<file path="src/rtl/clock_pkg.sv">
// Shared definitions for the clock time-setting block: FSM encoding, field
// select codes, default field limits and the wrap-around step helper.
package clock_pkg;

  typedef enum logic [2:0] {
    ST_IDLE     = 3'd0,
    ST_SET_HOUR = 3'd1,
    ST_SET_MIN  = 3'd2,
    ST_SET_SEC  = 3'd3,
    ST_COMMIT   = 3'd4
  } state_t;

  localparam logic [1:0] FIELD_NONE = 2'b00;
  localparam logic [1:0] FIELD_HOUR = 2'b01;
  localparam logic [1:0] FIELD_MIN  = 2'b10;
  localparam logic [1:0] FIELD_SEC  = 2'b11;

  localparam int DEF_MAX_SEC  = 59;
  localparam int DEF_MAX_HOUR = 23;

  // Opposing up/down requests cancel so the field is left untouched.
  function automatic int wrap_step(int val, int max, logic up, logic down);
    if (up && !down) return (val >= max) ? 0 : val + 1;
    if (down && !up) return (val == 0) ? max : val - 1;
    return val;
  endfunction

endpackage

</file>
<file path="src/rtl/clock_time_setter_rise_detect.sv">
// One-cycle rising-edge detector for a synchronous, debounced level input.
module rise_detect (
  input  logic clk,
  input  logic rst_a_n,
  input  logic in,
  output logic rise
);

  logic prev;

  always_ff @(posedge clk or negedge rst_a_n) begin
    if (!rst_a_n) prev <= 1'b0;
    else          prev <= in;
  end

  assign rise = in & ~prev;

endmodule

</file>
<file path="src/rtl/clock_time_setter.sv">
// Button-driven HH:MM:SS setter: shadows the live time on entry, lets the user
// step and adjust hour/min/sec, then strobes load with the new values on exit.
module clock_time_setter
  import clock_pkg::*;
#(
  parameter int SEC_W     = 6,
  parameter int HOUR_W    = 5,
  parameter int MAX_SEC   = DEF_MAX_SEC,
  parameter int MAX_HOUR  = DEF_MAX_HOUR,
  parameter int BLINK_DIV = 25_000_000
) (
  input  logic              clk,
  input  logic              rst_a_n,
  input  logic              set_mode,
  input  logic              btn_next,
  input  logic              btn_up,
  input  logic              btn_down,
  input  logic [SEC_W-1:0]  cur_sec,
  input  logic [SEC_W-1:0]  cur_min,
  input  logic [HOUR_W-1:0] cur_hour,
  output logic [SEC_W-1:0]  set_sec,
  output logic [SEC_W-1:0]  set_min,
  output logic [HOUR_W-1:0] set_hour,
  output logic              load,
  output logic              setting,
  output logic [1:0]        field_sel,
  output logic              blink,
  output logic [2:0]        fsm_state
);

  localparam int BLINK_W = (BLINK_DIV > 1) ? $clog2(BLINK_DIV) : 1;

  state_t             state;
  logic               mode_rise, next_rise, up_rise, down_rise;
  logic               in_set;
  logic [BLINK_W-1:0] blink_cnt;

  rise_detect u_mode (.clk(clk), .rst_a_n(rst_a_n), .in(set_mode), .rise(mode_rise));
  rise_detect u_next (.clk(clk), .rst_a_n(rst_a_n), .in(btn_next), .rise(next_rise));
  rise_detect u_up   (.clk(clk), .rst_a_n(rst_a_n), .in(btn_up),   .rise(up_rise));
  rise_detect u_down (.clk(clk), .rst_a_n(rst_a_n), .in(btn_down), .rise(down_rise));

  assign fsm_state = state;

  always_ff @(posedge clk or negedge rst_a_n) begin
    if (!rst_a_n) begin
      state     <= ST_IDLE;
      set_sec   <= '0;
      set_min   <= '0;
      set_hour  <= '0;
      load      <= 1'b0;
      setting   <= 1'b0;
      field_sel <= FIELD_NONE;
    end else begin
      load <= 1'b0;
      case (state)
        ST_IDLE: begin
          if (mode_rise) begin
            set_sec   <= cur_sec;
            set_min   <= cur_min;
            set_hour  <= cur_hour;
            state     <= ST_SET_HOUR;
            setting   <= 1'b1;
            field_sel <= FIELD_HOUR;
          end
        end
        ST_SET_HOUR, ST_SET_MIN, ST_SET_SEC: begin
          // Leaving set mode takes priority over any button edge this cycle.
          if (!set_mode) begin
            state     <= ST_COMMIT;
            load      <= 1'b1;
            setting   <= 1'b0;
            field_sel <= FIELD_NONE;
          end else begin
            case (state)
              ST_SET_HOUR: set_hour <= HOUR_W'(wrap_step(int'(set_hour), MAX_HOUR, up_rise, down_rise));
              ST_SET_MIN:  set_min  <= SEC_W'(wrap_step(int'(set_min), MAX_SEC, up_rise, down_rise));
              default:     set_sec  <= SEC_W'(wrap_step(int'(set_sec), MAX_SEC, up_rise, down_rise));
            endcase
            if (next_rise) begin
              case (state)
                ST_SET_HOUR: begin state <= ST_SET_MIN;  field_sel <= FIELD_MIN;  end
                ST_SET_MIN:  begin state <= ST_SET_SEC;  field_sel <= FIELD_SEC;  end
                default:     begin state <= ST_SET_HOUR; field_sel <= FIELD_HOUR; end
              endcase
            end
          end
        end
        ST_COMMIT: state <= ST_IDLE;
        default:   state <= ST_IDLE;
      endcase
    end
  end

  assign in_set = set_mode &&
                  (state == ST_SET_HOUR || state == ST_SET_MIN || state == ST_SET_SEC);

  always_ff @(posedge clk or negedge rst_a_n) begin
    if (!rst_a_n) begin
      blink_cnt <= '0;
      blink     <= 1'b0;
    end else if (!in_set) begin
      blink_cnt <= '0;
      blink     <= 1'b0;
    end else if (blink_cnt == BLINK_W'(BLINK_DIV - 1)) begin
      blink_cnt <= '0;
      blink     <= ~blink;
    end else begin
      blink_cnt <= blink_cnt + BLINK_W'(1);
    end
  end

endmodule

</file>
<file path="config.mk">
export PLATFORM = ihp-sg13g2
export DESIGN_NAME = clock_time_setter
export DESIGN_NICKNAME = d
export VERILOG_FILES = /design/src/rtl/clock_pkg.sv /design/src/rtl/clock_time_setter_rise_detect.sv /design/src/rtl/clock_time_setter.sv
export SDC_FILE = /design/constraint.sdc
export NUM_CORES = 1
export LEC_CHECK = 0
export BUFFER_PORTS_ARGS = -buffer_cell sg13g2_buf_1
export CAP_MARGIN = 20
export CORE_MARGIN = 20
export CORE_UTILIZATION = 40
export CTS_CLUSTER_DIAMETER = 200
export DETAILED_ROUTE_END_ITERATION = 12
export MAX_ROUTING_LAYER = Metal4
export SLEW_MARGIN = 20
export SYNTH_ARGS = -nofsm -noshare
export SYNTH_HDL_FRONTEND = slang
export SYNTH_SLANG_ARGS = --single-unit
</file>
<file path="constraint.sdc">
create_clock -name clk -period 1.4 [get_ports clk]
set_clock_uncertainty 0.05 [all_clocks]
set_input_delay 0.28 -clock clk [delete_from_list [all_inputs] [get_ports clk]]
set_output_delay 0.28 -clock clk [all_outputs]
set_load 0.01 [all_outputs]
</file>
==> results of run 1 <==
synth_stat cells (4+ instances only):
cell and n:
and3_1 6, nor4_1 7, dfrbpq_1 54, nor2_1 44, xnor2_1 23, nand3b_1 4
a22oi_1 5, and2_1 6, a21o_1 8, buf_2 12, a221oi_1 15, o21ai_1 26
a21oi_1 16, mux2_1 6, buf_1 20, nor3_1 17, nand3_1 23, inv_1 21
or4_1 7, xor2_1 8, nand4_1 12, nand2b_1 16, nand2_1 27, nor4_2 5
or2_1 9
area by class of cell:
class	count	area (um^2)
fill	950	8130
clock inverter	2	10.9
clock buffer	9	131
sequential	54	2650
timing repair buffer	121	931
inverter	21	114
multi-input combinational	304	3200
final timing paths:
check	end	slack [ns]	depth (start not counted)
max in group asynchronous	blink_cnt[4]	0.69	3
setup reg to reg	set_sec[5]	0.11	6
setup / recovery	set_sec[5]	0.11	6
hold / removal	u_next.prev	0.09	1
hold reg to reg	setting	0.26	2
min in group asynchronous	u_next.prev	0.26	1
timing repair:
action,4_1_cts,5_1_grt
endpoints found under the setup margin,0,13
setup buffers,0,5
gates resized for setup,0,1
critical path, cell delays in order (launching register included):
cell and delay, ns:
dfrbpq_1 0.28, nor2_2 0.13, nor2_1 0.30, buf_2 0.20
o21ai_1 0.07, or2_1 0.11, nand3b_1 0.04
placed cells by master, fill, tap and decap left out, types with 7 or more instances in the layout:
| cell | instances |
|---|---|
| xnor2_1 | 23 |
| xor2_1 | 8 |
| a21o_1 | 8 |
| dfrbpq_1 | 54 |
| nand2_1 | 27 |
| o21ai_1 | 26 |
| nand3_1 | 23 |
| inv_1 | 23 |
| buf_4 | 9 |
| nor4_1 | 7 |
| nand4_1 | 12 |
| or4_1 | 7 |
| buf_2 | 11 |
| nor2_1 | 44 |
| nand2b_1 | 16 |
| a221oi_1 | 15 |
| buf_1 | 108 |
| or2_1 | 9 |
| a21oi_1 | 16 |
| nor3_1 | 17 |
routing by layer:
layer   global-route usage [%]  share of wire, %  vias up
Metal4                   0.336               3.8        0
Metal5                       -                 0        -
Metal3                    9.57                41       70
Metal2                    16.4                55     1398
Metal1                       -                 -     1681
where the power goes:
group | internal, mW | switching [mW]
sequential | 2.33 | 0.192
combinational | 0.403 | 0.524
clock | 0.242 | 0.339
total | 2.97 | 1.05
logic make-up (layout without fill, tap and decap cells):
logic type,after synthesis,count (layout),synth area share [%]
AOI/OAI and AO/OA,71,71,12.2
xor gates and xnor gates,31,31,7.15
buffers and inverters,58,153,7.29
DFF,54,54,42.0
muxes,6,6,1.73
and+or+nand+nor,196,196,29.6
registers in the layout (all words and copies together), names as in the netlist:
| signal | flops |
|---|---|
| blink_cnt | 25 |
| set_min | 6 |
| set_sec | 6 |
| set_hour | 5 |
| fsm_state | 3 |
| field_sel | 2 |
| blink | 1 |
| load | 1 |
| setting | 1 |
| u_down.prev | 1 |
| u_mode.prev | 1 |
| u_next.prev | 1 |
| u_up.prev | 1 |
metrics by stage:
step	hold WS (ns)	worst slack [ns]	total power, mW
floorplan	0.231	0.170	3.12
global placement	0.243	0.0397	3.47
detailed placement	0.247	0.00991	3.48
CTS	0.0812	0.0402	4.06
global route	0.0733	0.00290	4.24
finish	0.0945	0.106	4.03
==> summary.md, run 1 <==
| Metric | Value |
|---|---|
| Die height | `165 um` |
| Max-fanout violation count | `0` |
| # rows | `32` |
| Yosys cell types | `35` |
| CTS tree | `done` |
| IO Port Bufs | `47` |
| Critical Path Fanout Max | `8` |
| Largest net degree at the start of global routing | `9` |
| Wire length on Metal2 | `6.93 mm` |
| DP HPWL | `9.82 mm` |
| Critical Path RT | `1.47 ns` |
| Post-Route WL | `12.5 mm` |
| First-pass GRT wire length | `19.9 mm` |
| Routed via count | `3149` |
| Clk slew on worst S/H paths | `0.05 ns` |
| Hold buffers post-CTS | `0` |
| Crit path launch | `fsm_state[1]` |
| Num Clock Sinks | `54` |
| Width of the die | `165 um` |
| Metal3 wire length | `5.10 mm` |
| Final Instance Count excl. Fillers | `511` |
| Initial antenna violation count | `0` |
| Relative slew slack | `86.5%` |
| Core Region | `15200 um^2` |
| H-tree depth | `3` |
| Final min period | `1.29 ns` |
| WL per Instance | `24.5 um` |
| Drt initial violations | `157` |
| Layout Area Growth over Synthesis | `11.6%` |
| Post-DP Area | `6850 um^2` |
| Tapcells | `0` |
| Pwr/cell area | `573 nW/um^2` |
| Critical path endpoint category | `flop` |
| Worst vdd ir | `19000 uV` |
| Worst setup SP type | `flop` |
| Full die area | `27400 um^2` |
| Layout Utilization | `46.4%` |
| Layout cell share with drive strength beyond 1 | `6.85%` |
| DRC | `0` |
| ANT cells | `0` |
| Leak | `525 nW` |
| Congestion Overflow GR | `0` |
| CTS Root Cell | `buf_4` |
| Status | `finished clean` |
| Worst skew pair latency | `0.24 ns` |
| I/O pins | `48` |
| Sequential fraction of the synthesis area | `42.0%` |
| Post-DR vias/cell | `6.16` |
| Avg Inst Size Synth | `15.1 um^2` |
| Top cell type by total area after synthesis | `dfrbpq_1` |
| Post-Place Cells | `495` |
| GRT Total Usage | `8.85%` |
| WS Path Type | `reg -> reg` |
| Clock buffer depth | `2` |
| Vias in the first global route | `3232` |
| Endpoints failing setup | `0` |
| Max Cap Viol | `0` |
| Design Area, Final | `7030 um^2` |
| Yosys warning count | `1` |
| Post-Syn Instances | `416` |
| Fin. Hold Viols | `0` |
| Fin crit share | `92.4%` |
| Tightest Pin Transition | `0.338 ns` |
| WP data arrival | `1.37 ns` |
| #FFs+latches synth | `54` |
| Synth area leaders | `dfrbpq_1 42%, xnor2_1 5.3%, nor2_1 5.1%, o21ai_1 3.7%, a221oi_1 3.5%` |
| Synth Flop Type | `dfrbpq_1` |
| Hold wc startpoint | `btn_next` |
| ANT nets after route | `0` |
| Num CTS Buffers | `9` |
| Mapped Area | `6300 um^2` |
| WL Metal4 | `477 um` |
| Min-Delay Path Class | `in -> reg` |
| Setup_tns | `0 ns` |
| Highest clock rate | `0.773 GHz` |
| Max-slew violations | `0` |
| Placer congestion estimate | `0.631` |
| Starting Density | `41.6%` |
| Reg2reg start | `fsm_state[1]` |
| Syn Nets | `439` |
| DRT Pass-1 Iters | `4` |
| Setup repair after global routing missed its margin | `no` |
| Synth top area share | `42.0%` |
| Final nets | `534` |
Note: power is estimated with default switching activity, not from simulation.
==> run 2, diff against run 1 <==
MAX_ROUTING_LAYER = unset   (was Metal4)
==> run 2 against run 1 <==
Flip-flop and latch count stayed put; setup slack gained 0.011 ns; non-clock buffer count did not move; critical path type unchanged; highest routed layer unchanged.
==> summary.md, run 2 (same netlist as run 1, synthesis figures left out) <==
| Metric | Value |
|---|---|
| Status | `finished clean` |
| Worst setup SP type | `flop` |
| Initial antenna violation count | `0` |
| Worst reg-to-reg path cell count | `6` |
| Endpoints failing setup | `0` |
| Clock buffer depth | `2` |
| Stages on worst setup path | `6` |
| Worst skew pair latency | `0.24 ns` |
| ANT nets after route | `0` |
| DRT Pass-1 Iters | `4` |
| WL Metal4 | `484 um` |
| Hold_ws | `0.0916 ns` |
| Drt initial violations | `173` |
| Max Cap Viol | `0` |
| Num Clock Sinks | `54` |
| Design Area, Final | `7030 um^2` |
| Post-DR vias/cell | `6.17` |
| Num CTS Buffers | `9` |
| Clk slew on worst S/H paths | `0.05 ns` |
| Metal3 wire length | `5.05 mm` |
| Final Instance Count excl. Fillers | `511` |
| Congestion Overflow GR | `0` |
| Layout cell share with drive strength beyond 1 | `6.85%` |
| Relative slew slack | `86.8%` |
| Post-Place Cells | `495` |
| Placer congestion estimate | `0.510` |
| Most common cell after layout, fill and taps aside | `buf_1` |
| Vias in the first global route | `3204` |
| CTS Root Cell | `buf_4` |
| Post-Route WL | `12.5 mm` |
| CP delay by family, top | `simple AND/OR/NAND/NOR gates` |
| ANT cells | `0` |
| I/O pins | `48` |
| DRC | `0` |
| Max-fanout violation count | `0` |
| Switching power total | `1.06 mW` |
| Max reg flops | `25` |
| Largest registers | `blink_cnt: 25 flops, set_min: 6 flops, set_sec: 6 flops` |
| Cell internal pwr | `2.97 mW` |
| Max-slew violations | `0` |
| Worst vdd ir | `18900 uV` |
| WL per Instance | `24.4 um` |
| Starting Density | `41.6%` |
| # rows | `32` |
| Largest net degree at the start of global routing | `9` |
| Critical path endpoint category | `flop` |
| Critical Path RT | `1.48 ns` |
| Critical Path Fanout Max | `8` |
| WP data arrival | `1.36 ns` |
| Switching Share | `26.2%` |
| First-pass GRT wire length | `19.9 mm` |
| Sequential group share of total power | `62.5%` |
| CP peak stage delay | `0.29 ns` |
| Setup WS pre-CTS | `0.00991 ns` |
| Pwr/cell area | `573 nW/um^2` |
| Biggest register | `blink_cnt` |
| Die height | `165 um` |
| DP HPWL | `9.82 mm` |
| Setup repair after global routing missed its margin | `no` |
| Highest clock rate | `0.780 GHz` |
| Layout Utilization | `46.4%` |
| IO Port Bufs | `47` |
| H-tree depth | `3` |
| Leak | `525 nW` |
| Setup_tns | `0 ns` |
| Final nets | `534` |
| Most frequent cells in the layout | `108 x buf_1, 54 x dfrbpq_1, 44 x nor2_1` |
| Fin crit share | `91.6%` |
| Tapcells | `0` |
| Wire length on Metal2 | `6.93 mm` |
| Tightest Pin Transition | `0.332 ns` |
| Routed via count | `3154` |
| WS Path Type | `reg -> reg` |
| Worst Path Buf+Inv | `1` |
| Tot Pwr | `4.03 mW` |
| Layout Area Growth over Synthesis | `11.6%` |
| CP Cell Sequence | `nor2_2 > nor2_1 > buf_2 > o21ai_1 > or2_1 > nand3b_1` |
| Clock power share | `14.5%` |
| Worst setup margin | `0.117 ns` |
| CTS tree | `done` |
| Hold depth | `1` |
| Final min period | `1.28 ns` |
| Full die area | `27400 um^2` |
| Width of the die | `165 um` |
| Hold buffers post-CTS | `0` |
| Min-Delay Path Class | `in -> reg` |
| Core Region | `15200 um^2` |
| Logic pwr share | `23.0%` |
| GRT Total Usage | `6.41%` |
| Post-DP Area | `6850 um^2` |
| Slowest cell on crit path | `nor2_1` |
| Fin. Hold Viols | `0` |
run 2: cell counts in the layout (fill, tap and decap cells not counted):
Identical to the previous run, type by type.
run 2: layer usage:
layer	share of wire [%]	GRT usage, %
Metal2	56	16.8
Metal3	41	9.37
Metal4	3.9	0.336
Metal5	0	0
run 2: final cells by class:
| cell class | count | area (um^2) |
|---|---|---|
| fillers | 950 | 8130 |
| multi-input cells | 304 | 3200 |
| flip-flops and latches | 54 | 2650 |
| repair buffers | 121 | 931 |
| clock buffers | 9 | 131 |
| inverters | 21 | 114 |
| clock inverters | 2 | 10.9 |
run 2: final timing paths:
check                             startpoint      endpoint  slack (ns)
min in group asynchronous            rst_a_n   u_next.prev        0.26
worst min register to register       setting       setting        0.26
worst max-delay path            fsm_state[1]    set_sec[5]        0.12
worst max register to register  fsm_state[1]    set_sec[5]        0.12
max in group asynchronous            rst_a_n  blink_cnt[4]        0.70
worst min-delay path                btn_next   u_next.prev        0.09
run 2: power groups by stage:
stage | Clock (mW) | Sequential, mW | Combinational (mW)
after floorplan | 0 | 2.48 | 0.645
after global placement | 0 | 2.55 | 0.916
after detailed placement | 0 | 2.55 | 0.933
after CTS | 0.602 | 2.52 | 0.937
after global routing | 0.659 | 2.54 | 1.04
final | 0.584 | 2.52 | 0.926
run 2: what timing repair did:
action,CTS,global route
endpoints found under the setup margin,0,13
setup buffers,0,5
gates resized for setup,0,1
hold endpoints to repair,0,0
==> run 3, diff against run 2 <==
BUFFER_PORTS_ARGS = -buffer_cell sg13g2_buf_2   (was -buffer_cell sg13g2_buf_1)
==> run 3 against run 2 <==
Worst hold slack improved by 0.0044 ns; global-route usage fell by 0.11 points; maximum frequency fell by 2.7%; combinational power rose by 5.1%; sequential power barely moved; routed wire length fell by 2.9%; non-clock buffer count fell by 14; via count fell by 1.6%; flip-flop and latch count did not move; critical path depth rose by 1; final cell count fell by 2.7%; die area did not move; critical endpoint is now blink_cnt[13]; largest power group unchanged.
==> summary.md, run 3 (same netlist as run 1, synthesis figures left out) <==
| Metric | Value |
|---|---|
| Most frequent cells in the layout | `53 x buf_2, 52 x dfrbpq_1, 51 x buf_1` |
| Stages on worst setup path | `7` |
| Setup_tns | `0 ns` |
| Pwr/cell area | `577 nW/um^2` |
| Width of the die | `165 um` |
| Largest net degree at the start of global routing | `9` |
| Final min period | `1.32 ns` |
| Fill count | `958` |
| WL per Instance | `24.4 um` |
| Largest registers | `blink_cnt: 25 flops, set_min: 6 flops, set_sec: 6 flops` |
| Max reg flops | `25` |
| Leak | `527 nW` |
| Final nets | `520` |
| H-tree depth | `3` |
| WP data arrival | `1.39 ns` |
| Worst Path Buf+Inv | `2` |
| Highest clock rate | `0.759 GHz` |
| Most common cell after layout, fill and taps aside | `buf_2` |
| Initial antenna violation count | `0` |
| Final Instance Count excl. Fillers | `497` |
| Post-DR vias/cell | `6.25` |
| Worst reg-to-reg path cell count | `7` |
| Critical Path Fanout Max | `7` |
| DP HPWL | `9.68 mm` |
| CTS Root Cell | `buf_4` |
| Layout Area Growth over Synthesis | `11.6%` |
| Vias in the first global route | `3201` |
| Min-Delay Path Class | `in -> reg` |
| ANT nets after route | `0` |
| Critical path endpoint category | `flop` |
| Routed via count | `3104` |
| CP Cell Sequence | `and4_1 > nand4_1 > buf_8 > buf_1 > nor3_1 > xnor2_1 > nor2_1` |
| Die height | `165 um` |
| # rows | `32` |
| Worst skew pair latency | `0.23 ns` |
| WL Metal4 | `254 um` |
| Relative slew slack | `90.1%` |
| Tightest Pin Transition | `0.248 ns` |
| Endpoints failing setup | `0` |
| Congestion Overflow GR | `0` |
| Reg2reg start | `blink_cnt[2]` |
| Setup repair after global routing missed its margin | `yes` |
| Full die area | `27400 um^2` |
| ANT cells | `0` |
| Post-DP Area | `6860 um^2` |
| Wire length on Metal2 | `6.63 mm` |
| Tot Pwr | `4.05 mW` |
| DRT Pass-1 Iters | `4` |
| Num Clock Sinks | `54` |
| Core Region | `15200 um^2` |
| Fin. Hold Viols | `0` |
| Hold wc startpoint | `btn_next` |
| WS Path Type | `reg -> reg` |
| Max-slew violations | `0` |
| Worst R2R End | `blink_cnt[13]` |
| Clk slew on worst S/H paths | `0.05 ns` |
| Design Area, Final | `7030 um^2` |
| DRC | `0` |
| Worst vdd ir | `8910 uV` |
| Max Cap Viol | `0` |
| Reg-to-reg slack, setup | `0.08 ns` |
| CP peak stage delay | `0.21 ns` |
| Num CTS Buffers | `9` |
| Hold Path Sink | `u_next.prev` |
| Status | `finished clean` |
| Post-Place Cells | `484` |
| IO Port Bufs | `47` |
| GRT Total Usage | `6.29%` |
| Starting Density | `41.6%` |
| Metal3 wire length | `5.22 mm` |
| Fin crit share | `94.2%` |
| Layout cell share with drive strength beyond 1 | `16.3%` |
| Drt initial violations | `134` |
| Hold buffers post-CTS | `0` |
| First-pass GRT wire length | `19.8 mm` |
| Tapcells | `0` |
| I/O pins | `48` |
| Worst setup SP type | `flop` |
| Critical Path RT | `1.47 ns` |
| Post-Route WL | `12.1 mm` |
| Biggest register | `blink_cnt` |
| Max-fanout violation count | `0` |
| Slowest cell on crit path | `dfrbpq_1` |
| CTS tree | `done` |
| Clock buffer depth | `2` |
| Hold depth | `1` |
| Placer congestion estimate | `0.505` |
| CP delay by family, top | `simple AND/OR/NAND/NOR gates` |
## run 3: through the flow
stage          setup slack [ns]  utilization (%)  hold WS, ns
6_report                 0.0816             46.4       0.0960
3_5_place_dp            -0.0284             45.3        0.250
4_1_cts                  0.0362             46.2       0.0819
2_1_floorplan             0.170                -        0.231
3_3_place_gp             0.0441             45.3        0.244
5_1_grt                 -0.0215             46.4       0.0630
## run 3: where the power goes
group	switching, mW	total [mW]	internal (mW)
logic	0.531	0.973	0.442
registers	0.186	2.52	2.33
clock network	0.323	0.565	0.242
total	1.04	4.05	3.01
## run 3: cell type report
type / count / area (um^2) / share of cell area [%]
Sequential cell: 54 / 2650 / 37.7
Clock inverter: 2 / 10.9 / 0.155
Clock buffer: 9 / 131 / 1.86
Multi-Input combinational cell: 304 / 3200 / 45.6
Inverter: 21 / 114 / 1.63
Timing Repair Buffer: 107 / 922 / 13.1
## run 3: what timing repair did
action | 4_1_cts | 5_1_grt
endpoints found under the setup margin | 0 | 9
setup buffers | 0 | 2
gates resized for setup | 0 | 4
## run 3: worst max-delay path by stage
stage | startpoint | end | slack, ns
3_5_place_dp | btn_down | set_min[4] | -0.03
6_report | blink_cnt[2] | blink_cnt[13] | 0.08
5_1_grt | blink_cnt[2] | blink_cnt[13] | -0.02
4_1_cts | blink_cnt[0] | blink_cnt[12] | 0.04
2_1_floorplan | set_mode | set_min[4] | 0.17
3_3_place_gp | btn_up | set_sec[5] | 0.04
## run 3: metal layers
metal | up-vias | GRT usage (%) | part of all wire [%]
Metal1 | 1653 | - | -
Metal2 | 1391 | 15.9 | 55
Metal3 | 60 | 9.92 | 43
Metal4 | 0 | 0 | 2.1
Metal5 | - | 0 | 0
